Note: the PDK is modified. The flow below ran on IHP SG13G2 with a modified .lib file, in which the cells' delays, pin capacitances and power were randomly rescaled. The results are therefore not those of the original IHP SG13G2. The other PDK files (.lef, .gds, wire RC) are unchanged.

File: config.mk
export PLATFORM = ihp-sg13g2
export DESIGN_NAME = boot_stage_sequencer_flat
export DESIGN_NICKNAME = d
export VERILOG_FILES = /design/src/rtl/boot_stage_sequencer_if.sv /design/src/rtl/boot_stage_sequencer.sv /design/src/flat_wrapper.sv
export SDC_FILE = /design/constraint.sdc
export NUM_CORES = 1
export LEC_CHECK = 0
export ABC_CLOCK_PERIOD_IN_PS = 2100
export BUFFER_PORTS_ARGS = -buffer_cell sg13g2_buf_1
export CORE_MARGIN = 24
export CORE_UTILIZATION = 52
export CTS_BUF_LIST = sg13g2_buf_4
export DETAILED_ROUTE_END_ITERATION = 12
export LIB_FILES = /design/modified/sg13g2_stdcell_typ_1p20V_25C.lib
export PLACE_DENSITY = 0.78
export SYNTH_ARGS = -nofsm -noshare
export SYNTH_HDL_FRONTEND = slang
export SYNTH_SLANG_ARGS = --single-unit
File: constraint.sdc
create_clock -name clk -period 2.1 [get_ports clk]
set_input_delay 0.21 -clock clk [delete_from_list [all_inputs] [get_ports clk]]
set_output_delay 0.21 -clock clk [all_outputs]
set_load 0.01 [all_outputs]
File: src/rtl/boot_stage_sequencer_if.sv
// Boot-side bus bundle of the sequencer: UART TX/RX byte paths and the
// instruction-memory byte write port. master = sequencer, slave = host side.
interface boot_stage_sequencer_if #(
  parameter int ADDR_W = 16
);
  logic              tx_ready;
  logic              tx_valid;
  logic [7:0]        tx_data;
  logic              rx_valid;
  logic [7:0]        rx_data;
  logic              prog_we;
  logic [ADDR_W-1:0] prog_addr;
  logic [7:0]        prog_wdata;

  modport master (
    input  tx_ready,
    input  rx_valid,
    input  rx_data,
    output tx_valid,
    output tx_data,
    output prog_we,
    output prog_addr,
    output prog_wdata
  );

  modport slave (
    output tx_ready,
    output rx_valid,
    output rx_data,
    input  tx_valid,
    input  tx_data,
    input  prog_we,
    input  prog_addr,
    input  prog_wdata
  );
endinterface

File: src/rtl/boot_stage_sequencer.sv
// Top control FSM of the multicycle core: UART boot handshake, then
// NUM_STAGES compute/latch phases with stall and sticky halt.
// Ports: clk, reset (async, active high), bus (boot UART/prog bus),
// stall/halt in; pipe_reset, io_enable, latch_en, mem/reg commit,
// running, boot_error out.
module boot_stage_sequencer #(
  parameter int         NUM_STAGES = 5,
  parameter int         MEM_STAGE  = 3,
  parameter int         WB_STAGE   = 4,
  parameter int         ADDR_W     = 16,
  parameter logic [7:0] SYNC_BYTE  = 8'h99,
  parameter logic [7:0] DONE_BYTE  = 8'hAA
) (
  input  logic                  clk,
  input  logic                  reset,
  boot_stage_sequencer_if.master bus,
  input  logic                  stall,
  input  logic                  halt,
  output logic                  pipe_reset,
  output logic                  io_enable,
  output logic [NUM_STAGES-1:0] latch_en,
  output logic                  mem_commit_en,
  output logic                  reg_commit_en,
  output logic                  running,
  output logic                  boot_error
);

  localparam int PW = $clog2(2 * NUM_STAGES);
  localparam logic [PW-1:0] P_LAST = PW'(2 * NUM_STAGES - 1);
  localparam logic [PW-1:0] P_MEM  = PW'(2 * MEM_STAGE);
  localparam logic [PW-1:0] P_WB   = PW'(2 * WB_STAGE);
  localparam logic [32:0]   SZ_MAX = 33'(1) << ADDR_W;

  typedef enum logic [2:0] {
    S_INIT,
    S_TX_SYNC,
    S_RX_SIZE,
    S_RX_PROG,
    S_TX_DONE,
    S_RUN,
    S_HALTED,
    S_ERROR
  } state_t;

  state_t          state_q;
  state_t          state_d;
  logic [32:0]     size_q;
  logic [1:0]      sbyte_q;
  logic [ADDR_W:0] cnt_q;
  logic [PW-1:0]   phase_q;

  logic [32:0]     size_full;
  logic            tx_fire;
  logic            last_byte;
  logic            run_go;

  // Size as it stands once the fourth (most significant) byte lands.
  assign size_full = {1'b0, bus.rx_data, size_q[23:0]};
  assign tx_fire   = bus.tx_valid && bus.tx_ready;
  assign last_byte = (33'(cnt_q) + 33'd1) == size_q;
  assign run_go    = (state_q == S_RUN) && !stall && !halt;

  always_ff @(posedge clk or posedge reset) begin
    if (reset) begin
      state_q <= S_INIT;
    end else begin
      state_q <= state_d;
    end
  end

  always_comb begin
    state_d = state_q;
    unique case (state_q)
      S_INIT: begin
        state_d = S_TX_SYNC;
      end
      S_TX_SYNC: begin
        if (tx_fire) state_d = S_RX_SIZE;
      end
      S_RX_SIZE: begin
        if (bus.rx_valid && sbyte_q == 2'd3) begin
          if (size_full == 33'd0)
            state_d = S_TX_DONE;
          else if (size_full > SZ_MAX)
            state_d = S_ERROR;
          else
            state_d = S_RX_PROG;
        end
      end
      S_RX_PROG: begin
        if (bus.rx_valid && last_byte)
          state_d = S_TX_DONE;
      end
      S_TX_DONE: begin
        if (tx_fire) state_d = S_RUN;
      end
      S_RUN: begin
        if (halt) state_d = S_HALTED;
      end
      S_HALTED: begin
        state_d = S_HALTED;
      end
      S_ERROR: begin
        state_d = S_ERROR;
      end
      default: begin
        state_d = S_INIT;
      end
    endcase
  end

  // Boot counters and run phase; phase only moves in RUN, so it is
  // still zero from reset when RUN is entered.
  always_ff @(posedge clk or posedge reset) begin
    if (reset) begin
      size_q  <= '0;
      sbyte_q <= '0;
      cnt_q   <= '0;
      phase_q <= '0;
    end else begin
      if (state_q == S_RX_SIZE && bus.rx_valid) begin
        size_q[{sbyte_q, 3'b000} +: 8] <= bus.rx_data;
        sbyte_q <= sbyte_q + 2'd1;
      end
      if (state_q == S_RX_PROG && bus.rx_valid)
        cnt_q <= cnt_q + 1'b1;
      if (run_go)
        phase_q <= (phase_q == P_LAST) ? '0 : phase_q + 1'b1;
    end
  end

  always_comb begin
    bus.tx_valid   = 1'b0;
    bus.tx_data    = 8'h00;
    bus.prog_we    = 1'b0;
    bus.prog_addr  = cnt_q[ADDR_W-1:0];
    bus.prog_wdata = 8'h00;
    pipe_reset     = 1'b1;
    io_enable      = 1'b0;
    latch_en       = '0;
    mem_commit_en  = 1'b0;
    reg_commit_en  = 1'b0;
    running        = 1'b0;
    boot_error     = 1'b0;
    unique case (state_q)
      S_TX_SYNC: begin
        bus.tx_valid = 1'b1;
        bus.tx_data  = SYNC_BYTE;
      end
      S_RX_PROG: begin
        bus.prog_we = bus.rx_valid;
        if (bus.rx_valid)
          bus.prog_wdata = bus.rx_data;
      end
      S_TX_DONE: begin
        bus.tx_valid = 1'b1;
        bus.tx_data  = DONE_BYTE;
      end
      S_RUN: begin
        pipe_reset = 1'b0;
        io_enable  = 1'b1;
        running    = 1'b1;
        // Stall and halt both squash every enable this cycle.
        if (run_go) begin
          if (phase_q[0])
            latch_en = NUM_STAGES'(1) << (phase_q >> 1);
          mem_commit_en = (phase_q == P_MEM);
          reg_commit_en = (phase_q == P_WB);
        end
      end
      S_HALTED: begin
        pipe_reset = 1'b0;
      end
      S_ERROR: begin
        boot_error = 1'b1;
      end
      default: begin
        pipe_reset = 1'b1;
      end
    endcase
  end

endmodule

File: src/flat_wrapper.sv
// flat-port wrapper written by rule: the top's interface ports become plain ports
module boot_stage_sequencer_flat 
#(
  parameter int         NUM_STAGES = 5,
  parameter int         MEM_STAGE  = 3,
  parameter int         WB_STAGE   = 4,
  parameter int         ADDR_W     = 16,
  parameter logic [7:0] SYNC_BYTE  = 8'h99,
  parameter logic [7:0] DONE_BYTE  = 8'hAA
)
  (clk, reset, stall, halt, pipe_reset, io_enable, latch_en, mem_commit_en, reg_commit_en, running, boot_error, bus_tx_ready, bus_rx_valid, bus_rx_data, bus_tx_valid, bus_tx_data, bus_prog_we, bus_prog_addr, bus_prog_wdata);
  boot_stage_sequencer_if #(.ADDR_W(ADDR_W)) bus_i ();
  input  logic clk;
  input  logic reset;
  input  logic stall;
  input  logic halt;
  output logic pipe_reset;
  output logic io_enable;
  output logic [NUM_STAGES-1:0] latch_en;
  output logic mem_commit_en;
  output logic reg_commit_en;
  output logic running;
  output logic boot_error;
  input wire logic [$bits(bus_i.tx_ready)-1:0] bus_tx_ready;
  input wire logic [$bits(bus_i.rx_valid)-1:0] bus_rx_valid;
  input wire logic [$bits(bus_i.rx_data)-1:0] bus_rx_data;
  output wire logic [$bits(bus_i.tx_valid)-1:0] bus_tx_valid;
  output wire logic [$bits(bus_i.tx_data)-1:0] bus_tx_data;
  output wire logic [$bits(bus_i.prog_we)-1:0] bus_prog_we;
  output wire logic [$bits(bus_i.prog_addr)-1:0] bus_prog_addr;
  output wire logic [$bits(bus_i.prog_wdata)-1:0] bus_prog_wdata;
  assign bus_i.tx_ready = bus_tx_ready;
  assign bus_i.rx_valid = bus_rx_valid;
  assign bus_i.rx_data = bus_rx_data;
  assign bus_tx_valid = bus_i.tx_valid;
  assign bus_tx_data = bus_i.tx_data;
  assign bus_prog_we = bus_i.prog_we;
  assign bus_prog_addr = bus_i.prog_addr;
  assign bus_prog_wdata = bus_i.prog_wdata;
  boot_stage_sequencer #(.NUM_STAGES(NUM_STAGES), .MEM_STAGE(MEM_STAGE), .WB_STAGE(WB_STAGE), .ADDR_W(ADDR_W), .SYNC_BYTE(SYNC_BYTE), .DONE_BYTE(DONE_BYTE)) u_core (.clk(clk), .reset(reset), .bus(bus_i), .stall(stall), .halt(halt), .pipe_reset(pipe_reset), .io_enable(io_enable), .latch_en(latch_en), .mem_commit_en(mem_commit_en), .reg_commit_en(reg_commit_en), .running(running), .boot_error(boot_error));
endmodule
File: ihp-sg13g2_excerpts/config.mk
# Excerpt of ihp-sg13g2/config.mk
# The design's config.mk overrides what is set with ?=.
export DONT_USE_CELLS += \
sg13g2_lgcp_1 \
sg13g2_sighold \
sg13g2_slgcp_1 \
sg13g2_dfrbp_2
export IO_PLACER_V ?= Metal2
export IO_PLACER_H ?= Metal3
export CORE_MARGIN ?= 17.5
export PLACE_DENSITY ?= 0.65
export MIN_ROUTING_LAYER    ?= Metal2
export MAX_ROUTING_LAYER    ?= Metal5
File: ihp-sg13g2_excerpts/tech.lef
# Excerpt of ihp-sg13g2/lef/sg13g2_tech.lef
LAYER Metal2
  TYPE ROUTING ;
  DIRECTION VERTICAL ;
  PITCH 0.48 ;
  WIDTH 0.20 ;
END Metal2
LAYER Metal3
  TYPE ROUTING ;
  DIRECTION HORIZONTAL ;
  PITCH 0.42 ;
  WIDTH 0.20 ;
END Metal3
LAYER Metal4
  TYPE ROUTING ;
  DIRECTION VERTICAL ;
  PITCH 0.48 ;
  WIDTH 0.20 ;
END Metal4
LAYER Metal5
  TYPE ROUTING ;
  DIRECTION HORIZONTAL ;
  PITCH 0.42 ;
  WIDTH 0.20 ;
END Metal5
# Excerpt of ihp-sg13g2/lef/sg13g2_stdcell.lef
SITE CoreSite
  CLASS CORE ;
  SIZE 0.48 BY 3.78 ;
END CoreSite
File: ihp-sg13g2_excerpts/setRC.tcl
# Excerpt of ihp-sg13g2/setRC.tcl
# kohm/um and pF/um, for estimates until the routed wires are extracted.
set_layer_rc -layer Metal2 -resistance 2.53519E-03 -capacitance 1.69121E-04
set_layer_rc -layer Metal3 -resistance 1.54329E-03 -capacitance 1.82832E-04
set_layer_rc -layer Metal4 -resistance 6.31424E-04 -capacitance 1.66454E-04
set_layer_rc -layer Metal5 -resistance 6.84051E-04 -capacitance 8.57431E-05
set_wire_rc -signal -resistance 2.07259E-03 -capacitance 1.73072E-04
set_wire_rc -clock -resistance 2.48603E-03 -capacitance 1.44812E-04
File: ihp-sg13g2_excerpts/modified/cells.lib
/* Modified .lib (not the original IHP SG13G2 values) */
/* An excerpt, not the whole library; the values are the modified ones that the flow read. Cells:
   for some kinds of gate, the type with the most instances after synthesis (run 1). It also covers
   part of the worst setup path after layout (run 1). Some of that path's arcs have their delay
   table, with only the index points near the path's slews and loads. Where several tables fit an
   arc's edges, the slowest sets its delay; tables that set no delay on this path are left out. The
   other tables are samples, cut to their first index points. Other cells, attributes and tables are
   omitted. */
/* /design/modified/sg13g2_stdcell_typ_1p20V_25C.lib (modified) */
library (sg13g2_stdcell_typ_1p20V_25C) {
  delay_model : table_lookup;
  capacitive_load_unit (1,pf);
  leakage_power_unit : "1pW";
  time_unit : "1ns";
  voltage_unit : "1V";
  input_threshold_pct_fall : 50;
  input_threshold_pct_rise : 50;
  nom_voltage : 1.2;
  output_threshold_pct_fall : 50;
  output_threshold_pct_rise : 50;
  slew_lower_threshold_pct_fall : 20;
  slew_lower_threshold_pct_rise : 20;
  slew_upper_threshold_pct_fall : 80;
  slew_upper_threshold_pct_rise : 80;
  power_lut_template (POWER_7x7ds1) {
    variable_1 : input_transition_time;
    variable_2 : total_output_net_capacitance;
  }
  lu_table_template (TIMING_DELAY_7x7ds1) {
    variable_1 : input_net_transition;
    variable_2 : total_output_net_capacitance;
  }
  power_lut_template (passive_POWER_7x1ds1) {
    variable_1 : input_transition_time;
  }
  cell (sg13g2_a21oi_1) {
    area : 9.072;
    cell_leakage_power : 73.2653;
    pin (Y) {
      direction : "output";
      function : "!((A1*A2)+B1)";
      timing () {
        related_pin : "A1";
        timing_sense : negative_unate;
        timing_type : combinational;
        cell_rise (TIMING_DELAY_7x7ds1) {
          index_1 ("0.0186, 0.0966");
          index_2 ("0.001, 0.0234");
          values ( \
            "0.0731799, 0.278777", \
            "0.113331, 0.329413" \
          );
        }
      }
    }
    pin (A1) {
      direction : "input";
      capacitance : 0.00250155;
    }
    pin (A2) {
      direction : "input";
      capacitance : 0.00253108;
    }
    pin (B1) {
      direction : "input";
      capacitance : 0.00238898;
    }
  }
  cell (sg13g2_and2_1) {
    area : 9.072;
    cell_leakage_power : 158.251;
    pin (X) {
      direction : "output";
      function : "(A*B)";
      timing () {
        related_pin : "A";
        timing_sense : positive_unate;
        timing_type : combinational;
        cell_rise (TIMING_DELAY_7x7ds1) {
          index_1 ("0.0186, 0.0966");
          index_2 ("0.001, 0.0234");
          values ( \
            "0.0914905, 0.186413", \
            "0.135912, 0.232178" \
          );
        }
      }
    }
    pin (A) {
      direction : "input";
      capacitance : 0.0020849;
    }
    pin (B) {
      direction : "input";
      capacitance : 0.00207962;
    }
  }
  cell (sg13g2_buf_1) {
    area : 7.2576;
    cell_leakage_power : 67.2934;
    pin (X) {
      direction : "output";
      function : "A";
      timing () {
        related_pin : "A";
        timing_sense : positive_unate;
        timing_type : combinational;
        cell_rise (TIMING_DELAY_7x7ds1) {
          index_1 ("0.0966, 0.174");
          index_2 ("0.001, 0.0234");
          values ( \
            "0.087123, 0.156689", \
            "0.108977, 0.179318" \
          );
        }
      }
    }
    pin (A) {
      direction : "input";
      capacitance : 0.00167491;
    }
  }
  cell (sg13g2_dfrbpq_1) {
    area : 48.9888;
    cell_leakage_power : 592.199;
    pin (Q) {
      direction : "output";
      function : "IQ";
    }
    pin (CLK) {
      direction : "input";
      capacitance : 0.00254811;
      internal_power () {
        rise_power (passive_POWER_7x1ds1) {
          index_1 ("0.0186, 0.0966, 0.174");
          values ( \
            "0.00773276, 0.00746235, 0.00748083" \
          );
        }
      }
    }
    pin (D) {
      direction : "input";
      capacitance : 0.00130605;
    }
    pin (RESET_B) {
      direction : "input";
      capacitance : 0.00467973;
    }
    ff (IQ,IQN) {
      clear : "RESET_B'";
      clocked_on : "CLK";
      next_state : "D";
    }
  }
  cell (sg13g2_dfrbpq_2) {
    area : 50.8032;
    pin (Q) {
      direction : "output";
      function : "IQ";
      timing () {
        related_pin : "CLK";
        timing_sense : non_unate;
        timing_type : rising_edge;
        cell_fall (TIMING_DELAY_7x7ds1) {
          index_1 ("0.0186, 0.0966, 0.174");
          index_2 ("0.001, 0.0468, 0.078");
          values ( \
            "0.225175, 0.309378, 0.356708", \
            "0.275904, 0.36001, 0.407391", \
            "0.310079, 0.394178, 0.441565" \
          );
        }
      }
    }
    pin (CLK) {
      direction : "input";
      capacitance : 0.00255674;
    }
    pin (D) {
      direction : "input";
      capacitance : 0.00130942;
    }
    pin (RESET_B) {
      direction : "input";
      capacitance : 0.00472026;
    }
    ff (IQ,IQN) {
      clear : "RESET_B'";
      clocked_on : "CLK";
      next_state : "D";
    }
  }
  cell (sg13g2_inv_1) {
    area : 5.4432;
    cell_leakage_power : 41.5821;
    pin (Y) {
      direction : "output";
      function : "!(A)";
      timing () {
        related_pin : "A";
        timing_sense : negative_unate;
        timing_type : combinational;
        cell_rise (TIMING_DELAY_7x7ds1) {
          index_1 ("0.0186, 0.0966, 0.174");
          index_2 ("0.001, 0.0234, 0.039");
          values ( \
            "0.0230325, 0.0950845, 0.143513", \
            "0.0446134, 0.142664, 0.193023", \
            "0.0553944, 0.180354, 0.236585" \
          );
        }
      }
    }
    pin (A) {
      direction : "input";
      capacitance : 0.00232263;
    }
  }
  cell (sg13g2_mux2_1) {
    area : 18.144;
    cell_leakage_power : 192.144;
    pin (X) {
      direction : "output";
      function : "(!S*A0)+(S*A1)";
      timing () {
        related_pin : "A0";
        timing_sense : positive_unate;
        timing_type : combinational;
        cell_rise (TIMING_DELAY_7x7ds1) {
          index_1 ("0.0186, 0.0966, 0.174");
          index_2 ("0.001, 0.0234");
          values ( \
            "0.102647, 0.1944", \
            "0.148788, 0.240974", \
            "0.180187, 0.273533" \
          );
        }
      }
      internal_power () {
        related_pin : "S";
        rise_power (POWER_7x7ds1) {
          index_1 ("0.0186, 0.0966, 0.174");
          index_2 ("0.001, 0.0234, 0.039");
          values ( \
            "0.00599067, 0.00624186, 0.00626001", \
            "0.00593038, 0.00616884, 0.00620739", \
            "0.00590979, 0.00610152, 0.00614218" \
          );
        }
      }
    }
    pin (A0) {
      direction : "input";
      capacitance : 0.00214102;
    }
    pin (A1) {
      direction : "input";
      capacitance : 0.00222115;
    }
    pin (S) {
      direction : "input";
      capacitance : 0.00388874;
    }
  }
  cell (sg13g2_nand2_1) {
    area : 7.2576;
    cell_leakage_power : 48.7474;
    pin (Y) {
      direction : "output";
      function : "!(A*B)";
    }
    pin (A) {
      direction : "input";
      capacitance : 0.00259734;
    }
    pin (B) {
      direction : "input";
      capacitance : 0.00268031;
    }
  }
  cell (sg13g2_nand4_1) {
    area : 10.8864;
    pin (Y) {
      direction : "output";
      function : "!(A*B*C*D)";
      timing () {
        related_pin : "D";
        timing_sense : negative_unate;
        timing_type : combinational;
        cell_fall (TIMING_DELAY_7x7ds1) {
          index_1 ("0.0186, 0.0966, 0.174");
          index_2 ("0.001, 0.0234, 0.039");
          values ( \
            "0.146003, 0.459166, 0.674853", \
            "0.191477, 0.510374, 0.726695", \
            "0.22264, 0.551647, 0.768916" \
          );
        }
      }
    }
    pin (A) {
      direction : "input";
      capacitance : 0.00258393;
    }
    pin (B) {
      direction : "input";
      capacitance : 0.00270931;
    }
    pin (C) {
      direction : "input";
      capacitance : 0.00272616;
    }
    pin (D) {
      direction : "input";
      capacitance : 0.00269941;
    }
  }
  cell (sg13g2_nor3_1) {
    area : 9.072;
    cell_leakage_power : 64.6572;
    pin (Y) {
      direction : "output";
      function : "!(A+B+C)";
    }
    pin (A) {
      direction : "input";
      capacitance : 0.00295076;
    }
    pin (B) {
      direction : "input";
      capacitance : 0.00296181;
    }
    pin (C) {
      direction : "input";
      capacitance : 0.00284078;
    }
  }
  cell (sg13g2_nor4_1) {
    area : 10.8864;
    pin (Y) {
      direction : "output";
      function : "!(A+B+C+D)";
      timing () {
        related_pin : "D";
        timing_sense : negative_unate;
        timing_type : combinational;
        cell_rise (TIMING_DELAY_7x7ds1) {
          index_1 ("0.0966, 0.174, 0.3294, 0.6408");
          index_2 ("0.001, 0.0234");
          values ( \
            "0.138824, 0.530932", \
            "0.166369, 0.57023", \
            "0.206232, 0.653854", \
            "0.26387, 0.802959" \
          );
        }
      }
    }
    pin (A) {
      direction : "input";
      capacitance : 0.00292701;
    }
    pin (B) {
      direction : "input";
      capacitance : 0.00294294;
    }
    pin (C) {
      direction : "input";
      capacitance : 0.00291288;
    }
    pin (D) {
      direction : "input";
      capacitance : 0.00277594;
    }
  }
  cell (sg13g2_o21ai_1) {
    area : 9.072;
    cell_leakage_power : 96.2464;
    pin (Y) {
      direction : "output";
      function : "!((A1+A2)*B1)";
      timing () {
        related_pin : "A2";
        timing_sense : negative_unate;
        timing_type : combinational;
        cell_fall (TIMING_DELAY_7x7ds1) {
          index_1 ("0.174, 0.3294");
          index_2 ("0.001, 0.0234, 0.039");
          values ( \
            "0.0843039, 0.22137, 0.29764", \
            "0.101138, 0.273514, 0.358967" \
          );
        }
      }
    }
    pin (A1) {
      direction : "input";
      capacitance : 0.00246123;
    }
    pin (A2) {
      direction : "input";
      capacitance : 0.00243864;
    }
    pin (B1) {
      direction : "input";
      capacitance : 0.00234303;
    }
  }
  cell (sg13g2_or2_1) {
    area : 9.072;
    cell_leakage_power : 118.342;
    pin (X) {
      direction : "output";
      function : "(A+B)";
      timing () {
        related_pin : "A";
        timing_sense : positive_unate;
        timing_type : combinational;
        cell_rise (TIMING_DELAY_7x7ds1) {
          index_1 ("0.0186, 0.0966, 0.174");
          index_2 ("0.001, 0.0234");
          values ( \
            "0.0817317, 0.177394", \
            "0.135619, 0.232041", \
            "0.170371, 0.268053" \
          );
        }
      }
    }
    pin (A) {
      direction : "input";
      capacitance : 0.001975;
    }
    pin (B) {
      direction : "input";
      capacitance : 0.0018377;
    }
  }
  cell (sg13g2_tielo) {
    area : 7.2576;
    cell_leakage_power : 57.848;
    pin (L_LO) {
      direction : "output";
      function : "0";
    }
  }
  cell (sg13g2_xnor2_1) {
    area : 14.5152;
    cell_leakage_power : 216.191;
    pin (Y) {
      direction : "output";
      function : "!(A^B)";
      timing () {
        related_pin : "A";
        timing_sense : positive_unate;
        timing_type : combinational;
        when : "B";
        cell_fall (TIMING_DELAY_7x7ds1) {
          index_1 ("0.0186, 0.0966");
          index_2 ("0.001, 0.0234, 0.039");
          values ( \
            "0.116757, 0.275438, 0.380852", \
            "0.175044, 0.334058, 0.439717" \
          );
        }
      }
      internal_power () {
        related_pin : "B";
        rise_power (POWER_7x7ds1) {
          index_1 ("0.0186, 0.0966, 0.174");
          index_2 ("0.001, 0.0234");
          values ( \
            "0.00684101, 0.00681258", \
            "0.00655102, 0.0066866", \
            "0.00655582, 0.00669859" \
          );
        }
      }
    }
    pin (A) {
      direction : "input";
      capacitance : 0.00427256;
    }
    pin (B) {
      direction : "input";
      capacitance : 0.00386712;
    }
  }
}
The following results are with the modified .lib, not the original.
**Cells and area after synthesis (run 1), for the excerpt's cell types**

Cells by type:

| library cell | count | area of all instances (µm²) |
|---|---|---|
| dfrbpq_1 | 58 | 2841.4 |
| mux2_1 | 32 | 580.6 |
| buf_1 | 31 | 225.0 |
| nand2_1 | 29 | 210.5 |
| xnor2_1 | 26 | 377.4 |
| nor3_1 | 19 | 172.4 |
| and2_1 | 16 | 145.2 |
| nor4_1 | 15 | 163.3 |
| o21ai_1 | 15 | 136.1 |
| nand4_1 | 14 | 152.4 |
| a21oi_1 | 12 | 108.9 |
| inv_1 | 12 | 65.3 |
| or2_1 | 5 | 45.4 |
| tielo | 1 | 7.3 |
| types not in the excerpt (18) | 91 | 1110.3 |
| total | 376 | 6341.2 |

**Worst setup path after layout (run 1), arc by arc**

Loads are pin plus wire capacitance. Wire resistance can move a delay away from a plain table lookup.

- Path type: register to register
- Clock arrival at the launching flip-flop: 0.2844 ns

Arcs:

| library cell | timing arc | transitions | input wire delay (ns) | input slew (ns) | output load (pF) | arc delay (ns) |
|---|---|---|---|---|---|---|
| dfrbpq_2 | CLK->Q | rise->fall | 0.0000 | 0.0418 | 0.0129 | 0.2621 |
| xnor2_1 | A->Y | fall->fall | 0.0001 | 0.0445 | 0.0109 | 0.2065 |
| buf_1 | A->X | fall->fall | 0.0001 | 0.1351 | 0.0056 | 0.1126 |
| nor4_2 | D->Y | fall->rise | 0.0000 | 0.0321 | 0.0026 | 0.1108 |
| buf_1 | A->X | rise->rise | 0.0000 | 0.1300 | 0.0036 | 0.1046 |
| nand4_1 | D->Y | rise->fall | 0.0000 | 0.0303 | 0.0104 | 0.2843 |
| nor4_2 | D->Y | fall->rise | 0.0001 | 0.2892 | 0.0056 | 0.2234 |
| nand4_1 | C->Y | rise->fall | 0.0000 | 0.2043 | 0.0084 | 0.3374 |
| nor4_1 | D->Y | fall->rise | 0.0001 | 0.2392 | 0.0045 | 0.2498 |
| o21ai_1 | A2->Y | rise->fall | 0.0000 | 0.2400 | 0.0029 | 0.1041 |

- Arrival time: 2.2806 ns
- Required time: 2.2150 ns
- Slack: -0.0656 ns

The following results are with the modified .lib, not the original.
==> results_dict.tcl, run 1 <==
set metrics [dict create \
    ys_warn_count 1 \
    crit_required_ns 2.21 \
    finalClockSkew_ns 0.00712 \
    layout.nets 498 \
    start_util_pct 54.3 \
    crit_path_max_fanout 3 \
    worstPathArrival_ns 2.28 \
    finalHoldViolCount 0 \
    drc 0 \
    slowest_stage "nand4_1" \
    syn_area_per_cell_um2 16.9 \
    clock_sinks 58 \
    synth_comb_area_leader "simple AND/OR/NAND/NOR gates" \
    cp_cell_sequence "xnor2_1 > buf_1 > nor4_2 > buf_1 > nand4_1 > nor4_2 > nand4_1 > nor4_1 > o21ai_1" \
    maxCapViolCount 0 \
    final_core_util_pct 62.6 \
    layout_common_cells "117 x buf_1, 55 x dfrbpq_1, 32 x mux2_1" \
    area_delta_synth_final_pct 15.3 \
    synth.area.top_cells "dfrbpq_1 45%, mux2_1 9.2%, xnor2_1 6.0%" \
    grt_use_total_pct 6.94 \
    slew_viol_final 0 \
    avgRoutedWirePerCell_um 25.9 \
    multi_input_area_um2 3080 \
    die_area_um2 25100 \
    clock_latency_ns 0.28 \
    cp_num_cells 9 \
    syn_area_um2 6340 \
    root_buffer "buf_4" \
    antenna_found_initial 0 \
    cpLargestDelayFamily "simple AND/OR/NAND/NOR gates" \
    yosys.area_share.simple_pct 23.9 \
    fin_ws_ns -0.0656 \
    slew_headroom_pct 85.4 \
    cp_slowest_stage_delay_ns 0.34 \
    grt_pass1_wl_um 20100 \
    hold_path_depth 2 \
    final-instance-count-excl-fill 488 \
    rows 28 \
    first_pass_iters 4 \
    hpwl_um 9670 \
    grt_max_degree 17 \
    ios 59 \
    fin_tns_setup_ns -0.156 \
    hp-class "in2reg" \
    vias 2976 \
    synth_mux_area_share_pct 9.16 \
    grt_pass1_vias 3049 \
    synth_top_cell_area_share_pct 44.8 \
    synth_compound_area_share_pct 5.23 \
    synth_cells 376 \
    diodes 0 \
    setup_viol 3 \
    first_iter_violations 164 \
    peakVddDrop_uv 5060 \
    die_w_um 158 \
    status "finished with violations" \
    synth_top_cell_by_area "dfrbpq_1" \
    violations "max-fanout violations, negative setup slack" \
    drive_gt1_share_pct 12.1 \
    max_freq_mhz 462 \
    core_area_um2 11700 \
    seq_area_frac_synth_pct 44.8 \
    p_per_area_nw_per_um2 455 \
    routed_wl_um 12600 \
    ff2ff_path_depth 9 \
    p_leak_uw 0.298 \
    die_h_um 158 \
    cts_max_level 4 \
    grt_overflow_total 0 \
    fillers 606 \
    cts_tree "built" \
    min_period_ns 2.17 \
    rsz0062_at_grt "yes" \
    crit_type "reg2reg" \
    layout_commonest_cell "buf_1" \
    worst_slew_pin_slew_ns 0.366 \
    cts_buffer_depth 2 \
    cp_num_buf_inv 2 \
    period_share_pct 103 \
    seq_area_um2 2850 \
    nWellTaps 0 \
    ys_ff_latch 58 \
    drv_fanout 1 \
    place_congestion 0.484 \
    worstSetupStartpointType "flip-flop" \
    yosys.area_share.xor_xnor_pct 8.47 \
    finalPower_uw 3330 \
    dp.cells 452 \
    ant_nets 0 \
    vias_per_cell 6.10 \
    clk_pin_slew_worst_paths_ns 0.04 \
    cts_buffers 17 \
    endpoint_kind "flip-flop" \
    synthDistinctLibCells 32 \
    io_buffer_count 56 \
]
metal layers:
metal	routed length [um]	track usage, %	share of wire (%)
Metal2	6810	17.9	54
Metal3	5360	10.6	43
Metal4	411	0	3.3
Metal5	31	0	0.25
sequential cells by signal, summed over array words and instances (netlist names):
register        cells
u_core.phase_q      4
u_core.sbyte_q      2
u_core.state_q      3
u_core.size_q      32
u_core.cnt_q       17
power by group:
part	internal, uW	switching, uW
Sequential	1410	237
Clock	328	249
Combinational	486	612
Total	2230	1100
cells by family after synthesis:
kind of cell	after synthesis
compound gates	34
xor+xnor	37
buf+inv	54
flops	58
mux	32
other cells	1
simple gates	160
cells in the mapped netlist:
master    count
dfrbpq_1     58
xnor2_1      26
or3_1         1
or4_1         3
a22oi_1       4
nor2b_1       8
nand4_1      14
and4_1        3
nand2b_1      8
or2_1         5
xor2_1       11
inv_1        12
nor4_2        1
nor3_2        2
nand2_1      29
or3_2         1
nand3_1      15
mux2_1       32
a221oi_1      3
and3_1        4
nor2_1       14
a21oi_1      12
nand3b_1      2
and2_1       16
buf_1        31
o21ai_1      15
buf_4         1
nor4_1       15
nor3_1       19
buf_8         9
tielo         1
buf_2         1
worst reg2reg max path, stage by stage (launching register included):
cell      delay, ns
dfrbpq_2       0.26
xnor2_1        0.21
buf_1          0.11
nor4_2         0.11
buf_1          0.10
nand4_1        0.28
nor4_2         0.22
nand4_1        0.34
nor4_1         0.25
o21ai_1        0.10
layout make-up:
| cell class | instances | area share, % |
|---|---|---|
| Tie cell | 2 | 0.199 |
| Clock buffer | 23 | 4.57 |
| Inverter | 12 | 0.893 |
| Timing Repair Buffer | 130 | 13.2 |
| Multi-Input combinational cell | 263 | 42.2 |
| Sequential cell | 58 | 38.9 |
per-stage QoR:
stage | hold WS [ns] | area (um^2) | worst slack, ns
2_1_floorplan | 0.341 | 6360 | -0.0665
3_3_place_gp | 0.411 | 6750 | -0.0855
3_5_place_dp | 0.424 | 6750 | -0.176
4_1_cts | 0.228 | 7180 | -0.00579
5_1_grt | 0.218 | 7310 | -0.246
6_report | 0.243 | 7310 | -0.0656
worst paths after layout:
kind / startpoint / endpoint / slack (ns)
hold reg to reg: u_core.size_q[22] / u_core.size_q[22] / 0.43
setup reg to reg: u_core.cnt_q[0] / u_core.state_q[1] / -0.07
setup / recovery: u_core.cnt_q[0] / u_core.state_q[1] / -0.07
max in group asynchronous: reset / u_core.phase_q[3] / 1.19
hold / removal: bus_rx_data[1] / u_core.size_q[9] / 0.24
min in group asynchronous: reset / u_core.cnt_q[0] / 0.34
what timing repair did:
action	CTS	global route
setup buffers	8	5
hold buffers	0	0
setup endpoints to repair	10	22
pin swaps	14	10
resized for setup	6	17
No activity file was read; power rests on OpenSTA's default activity.
==> run 2, diff against run 1 <==
Settings changed: PLACE_DENSITY 0.78 to default, PLACE_DENSITY_LB_ADDON from default to 0.1.
The following results are with the modified .lib, not the original.
==> run 2 against run 1 <==
  * The flow still finishes with violations (max-fanout violations, negative setup slack)
  * Maximum frequency is 3.1% higher
  * Wire length up 0.56%
  * Combinational power about the same
  * Critical endpoint is now u_core.state_q[0]
  * Flip-flop and latch count unchanged
  * Design area is 2.0% higher
==> results_dict.tcl, run 2 (synthesized netlist as in run 1, its figures left out) <==
set metrics [dict create \
    cts_max_level 4 \
    drv_fanout 1 \
    hpwl_um 9930 \
    rsz0062_at_grt "yes" \
    switching_share_pct 32.4 \
    grt_max_degree 17 \
    fin_ws_ns -0.000277 \
    area_delta_synth_final_pct 17.6 \
    clock_latency_ns 0.27 \
    slew_viol_final 0 \
    p_sw_uw 1090 \
    final_core_util_pct 63.8 \
    drive_gt1_share_pct 13.3 \
    top_regs "u_core.size_q x32, u_core.cnt_q x17, u_core.phase_q x4" \
    rows 28 \
    layout.nets 513 \
    layout_commonest_cell "buf_1" \
    grt_overflow_total 0 \
    die_area_um2 25100 \
    ant_nets 0 \
    io_buffer_count 56 \
    fin_tns_setup_ns -0.000277 \
    finalHoldViolCount 0 \
    die_h_um 158 \
    p_clk_share_pct 17.1 \
    largest_reg_flops 32 \
    die_w_um 158 \
    cp_num_buf_inv 2 \
    cts_buffer_depth 2 \
    worstPathArrival_ns 2.15 \
    wl_metal2_um 6680 \
    maxCapViolCount 0 \
    status "finished with violations" \
    violations "max-fanout violations, negative setup slack" \
    drc 0 \
    core_area_um2 11700 \
    cpMostUsedCell "nor4_2" \
    nWellTaps 0 \
    fillers 625 \
    place_congestion 0.486 \
    min_period_ns 2.10 \
    p_leak_uw 0.285 \
    route.metal3.wl_um 5790 \
    finalClockSkew_ns 0.00624 \
    metal4_wirelength_um 222 \
    cpLargestDelayFamily "simple AND/OR/NAND/NOR gates" \
    cp_slowest_stage_delay_ns 0.26 \
    grt_pass1_wl_um 20100 \
    peakVddDrop_uv 7020 \
    avgRoutedWirePerCell_um 25.2 \
    setup_viol 1 \
    power.internal_uw 2270 \
    grt_pass1_vias 3084 \
    cts_buffers 17 \
    crit_required_ns 2.15 \
    worstSetupStartpointType "flip-flop" \
    sequentialPowerShare_pct 49.4 \
    ios 59 \
    grt_use_total_pct 6.94 \
    routed_wl_um 12700 \
    slowest_stage "dfrbpq_2" \
    combPwrFrac_pct 33.5 \
    vias_per_cell 5.81 \
    antenna_found_initial 0 \
    regMostFlops "u_core.size_q" \
    slew_headroom_pct 87.6 \
    start_util_pct 54.3 \
    final-instance-count-excl-fill 503 \
    dp.cells 463 \
    endpoint_kind "flip-flop" \
    first_pass_iters 4 \
    hp-class "in2reg" \
    period_share_pct 100 \
    p_per_area_nw_per_um2 450 \
    cts_tree "built" \
    layout_common_cells "130 x buf_1, 50 x dfrbpq_1, 32 x mux2_1" \
    cp_cell_sequence "buf_8 > xnor2_1 > nor4_2 > nand3_1 > nor4_2 > nand3_1 > buf_2 > nor4_2 > a221oi_1" \
    worst_slew_pin_slew_ns 0.310 \
    first_iter_violations 190 \
    vias 2921 \
    crit_path_max_fanout 4 \
    clk_pin_slew_worst_paths_ns 0.04 \
    max_freq_mhz 476 \
    diodes 0 \
    crit_type "reg2reg" \
    clock_sinks 58 \
    hold_slack_ns 0.265 \
    root_buffer "buf_4" \
]
==> run 2: cell types whose count changed in the layout (fill, tap and decap cells not counted), moves of 2 or more <==
cell,previous run,this run
nor4_1,10,8
buf_1,117,130
nor4_2,6,8
dfrbpq_2,3,8
dfrbpq_1,55,50
==> run 2: cell type report <==
class / count / area, um^2 / share of cell area [%]
flip-flops and latches: 58 / 2860 / 38.3
tie cells: 2 / 14.5 / 0.195
clock buffers: 23 / 334 / 4.48
inverters: 12 / 67.1 / 0.900
multi-input cells: 263 / 3090 / 41.5
repair buffers: 145 / 1090 / 14.7
==> run 2: per-stage QoR <==
step | area, um^2 | total power [uW] | worst slack, ns
floorplan | 6360 | 2360 | -0.0665
global placement | 6840 | 2640 | -0.148
detailed placement | 6840 | 2670 | -0.150
CTS | 7280 | 3280 | -0.0269
global route | 7460 | 3610 | -0.165
finish | 7460 | 3360 | -0.000277
==> run 2: per-layer routing <==
layer   track usage (%)  share of wire, %  vias to the layer above
Metal1                -                 -                     1584
Metal4                0               1.7                        0
Metal3             11.4                46                       32
Metal2             17.0                53                     1305
Metal5                0                 0                        -
==> run 2: path summary, 6_finish.rpt <==
check / cells after the start / to / from / slack, ns
hold reg to reg: 1 / u_core.cnt_q[4] / u_core.cnt_q[4] / 0.42
min in group asynchronous: 2 / u_core.size_q[2] / reset / 0.29
setup reg to reg: 9 / u_core.state_q[0] / u_core.cnt_q[0] / -0.0003
setup / recovery: 9 / u_core.state_q[0] / u_core.cnt_q[0] / -0.0003
max in group asynchronous: 4 / u_core.size_q[12] / reset / 1.28
hold / removal: 3 / u_core.size_q[16] / bus_rx_data[0] / 0.26
==> run 2: worst register-to-register path, delay by kind of cell (launching register included) <==
| family | cells | stage delay [ns] |
|---|---|---|
| simple gates | 5 | 1.02 |
| flops | 1 | 0.26 |
| buf+inv | 2 | 0.23 |
| xor+xnor | 1 | 0.20 |
| compound gates | 1 | 0.16 |
==> run 2: timing repair <==
item	in CTS	in global routing
hold buffers	0	0
endpoints found under the setup margin	8	49
setup buffers	8	9
resized for setup	5	25
pin swaps	13	17
==> run 2: power groups by stage <==
stage               registers (uW)  logic (uW)  clock network, uW
floorplan                     1550         810                  0
finish                        1660        1120                576
global placement              1640        1000                  0
CTS                           1640        1060                583
detailed placement            1650        1020                  0
global route                  1700        1270                639
==> run 3, diff against run 2 <==
Settings changed: REMOVE_ABC_BUFFERS from default to 1, SETUP_SLACK_MARGIN from default to 0.5.
The following results are with the modified .lib, not the original.
==> run 3 against run 2 <==
  * The run still ends with max-fanout violations, negative setup slack unresolved
  * Global-route usage is 0.92 points higher
  * Highest routed layer is now Metal5
  * Worst setup slack worse by 0.14 ns
  * Register-to-register slack worse by 0.14 ns
  * Clock skew is 0.0019 ns lower
  * First-iteration DRC count is 16% lower
  * Total power is 11% higher
  * Sequential power hardly changed
  * Non-clock buffer count is 71 higher
  * Wire length is 15% higher
  * Die area stayed put
  * Maximum frequency is 6.2% lower
==> results_dict.tcl, run 3 (synthesized netlist as in run 1, its figures left out) <==
set metrics [dict create \
    max_freq_mhz 447 \
    die_area_um2 25100 \
    diodes 0 \
    root_buffer "buf_4" \
    power.internal_uw 2500 \
    fillers 546 \
    r2r_slack_ns -0.14 \
    finalClockSkew_ns 0.00433 \
    cts_max_level 4 \
    core_area_um2 11700 \
    largest_reg_flops 32 \
    peakVddDrop_uv 8560 \
    regMostFlops "u_core.size_q" \
    final_core_util_pct 72.1 \
    fin_tns_setup_ns -0.294 \
    placed_cell_area_um2 6900 \
    finalHoldViolCount 0 \
    pre_cts_ws_ns -0.202 \
    nWellTaps 0 \
    multi_input_area_um2 3170 \
    vias_per_cell 6.03 \
    cts_tree "built" \
    layout.nets 584 \
    cts_buffers 17 \
    area_delta_synth_final_pct 32.8 \
    cts_hold_buf 0 \
    maxCapViolCount 0 \
    worstSetupStartpointType "flip-flop" \
    crit_type "reg2reg" \
    die_h_um 158 \
    sequentialPowerShare_pct 44.2 \
    hpwl_um 10000 \
    first_iter_violations 159 \
    layout_common_cells "152 x buf_1, 53 x dfrbpq_1, 43 x buf_2" \
    clock_latency_ns 0.27 \
    crit_required_ns 2.15 \
    worst_slew_pin_slew_ns 0.324 \
    finalPower_uw 3720 \
    crit_path_max_fanout 3 \
    violations "max-fanout violations, negative setup slack" \
    period_share_pct 107 \
    start_util_pct 54.3 \
    p_leak_uw 0.240 \
    layout_commonest_cell "buf_1" \
    rsz0062_at_grt "yes" \
    seq_area_um2 2850 \
    clock_sinks 58 \
    die_w_um 158 \
    ant_nets 0 \
    final_area_um2 8420 \
    p_clk_share_pct 15.9 \
    top_regs "u_core.size_q x32, u_core.cnt_q x17, u_core.phase_q x4" \
    worstPathArrival_ns 2.29 \
    grt_overflow_total 0 \
    status "finished with violations" \
    place_congestion 0.504 \
    drc 0 \
    slew_viol_final 0 \
    p_sw_uw 1230 \
    endpoint_kind "flip-flop" \
    vias 3464 \
    grt_use_total_pct 7.86 \
    grt_max_degree 17 \
    io_buffer_count 56 \
    grt_pass1_vias 3496 \
    fin_ws_ns -0.138 \
    rows 28 \
    switching_share_pct 33.0 \
    setup_viol 3 \
    p_per_area_nw_per_um2 442 \
    hp-class "in2reg" \
    first_pass_iters 4 \
    slew_headroom_pct 87.1 \
    drv_fanout 1 \
    avgRoutedWirePerCell_um 25.4 \
    combPwrFrac_pct 39.9 \
    drive_gt1_share_pct 23.0 \
    clk_pin_slew_worst_paths_ns 0.04 \
    cts_buffer_depth 2 \
    grt_pass1_wl_um 23000 \
    antenna_found_initial 0 \
    ios 59 \
    routed_wl_um 14600 \
    min_period_ns 2.24 \
]
## run 3: worst paths after layout
check	startpoint	end	cells after the start
setup / recovery	u_core.cnt_q[0]	u_core.state_q[0]	13
hold / removal	bus_rx_data[0]	u_core.size_q[16]	3
setup reg to reg	u_core.cnt_q[0]	u_core.state_q[0]	13
hold reg to reg	u_core.size_q[22]	u_core.size_q[22]	1
max in group asynchronous	reset	u_core.phase_q[3]	4
min in group asynchronous	reset	u_core.cnt_q[6]	2
## run 3: layer usage
layer / up-vias / part of all wire (%) / wire length (um) / track usage [%]
Metal5: - / 0.11 / 16 / 0
Metal4: 2 / 4.7 / 692 / 0.299
Metal3: 119 / 42 / 6160 / 12.1
Metal2: 1613 / 53 / 7710 / 20.0
Metal1: 1730 / - / - / -
## run 3: power groups by stage
stage	logic, uW	registers, uW	clock network, uW
after floorplan	618	1620	0
after global placement	1040	1640	0
after detailed placement	1060	1650	0
after CTS	1280	1640	592
after global routing	1650	1690	650
final	1490	1650	590
## run 3: what timing repair did
action	4_1_cts	5_1_grt
setup endpoints to repair	66	67
pin swaps	31	25
setup buffers	49	29
hold endpoints to repair	0	0
gates resized for setup	66	58
## run 3: area by class of cell
type / count / share of cell area [%]
repair buffers: 216 / 23.6
flip-flops and latches: 58 / 33.9
clock buffers: 23 / 3.96
multi-input cells: 263 / 37.6
inverters: 12 / 0.840
tie cells: 2 / 0.172
## run 3: per-stage QoR
stage	hold WS, ns	std cells
floorplan	0.341	335
global placement	0.420	473
detailed placement	0.416	473
CTS	0.227	545
global route	0.208	574
finish	0.228	574
## run 3: worst max-delay path: stages, from the launching register on
cell	delay (ns)
dfrbpq_1	0.26
buf_1	0.08
nand4_1	0.14
buf_2	0.14
nor3_2	0.18
buf_1	0.12
buf_1	0.07
buf_1	0.06
buf_2	0.08
a21oi_2	0.08
or3_2	0.29
buf_2	0.10
nor4_2	0.22
a221oi_1	0.19
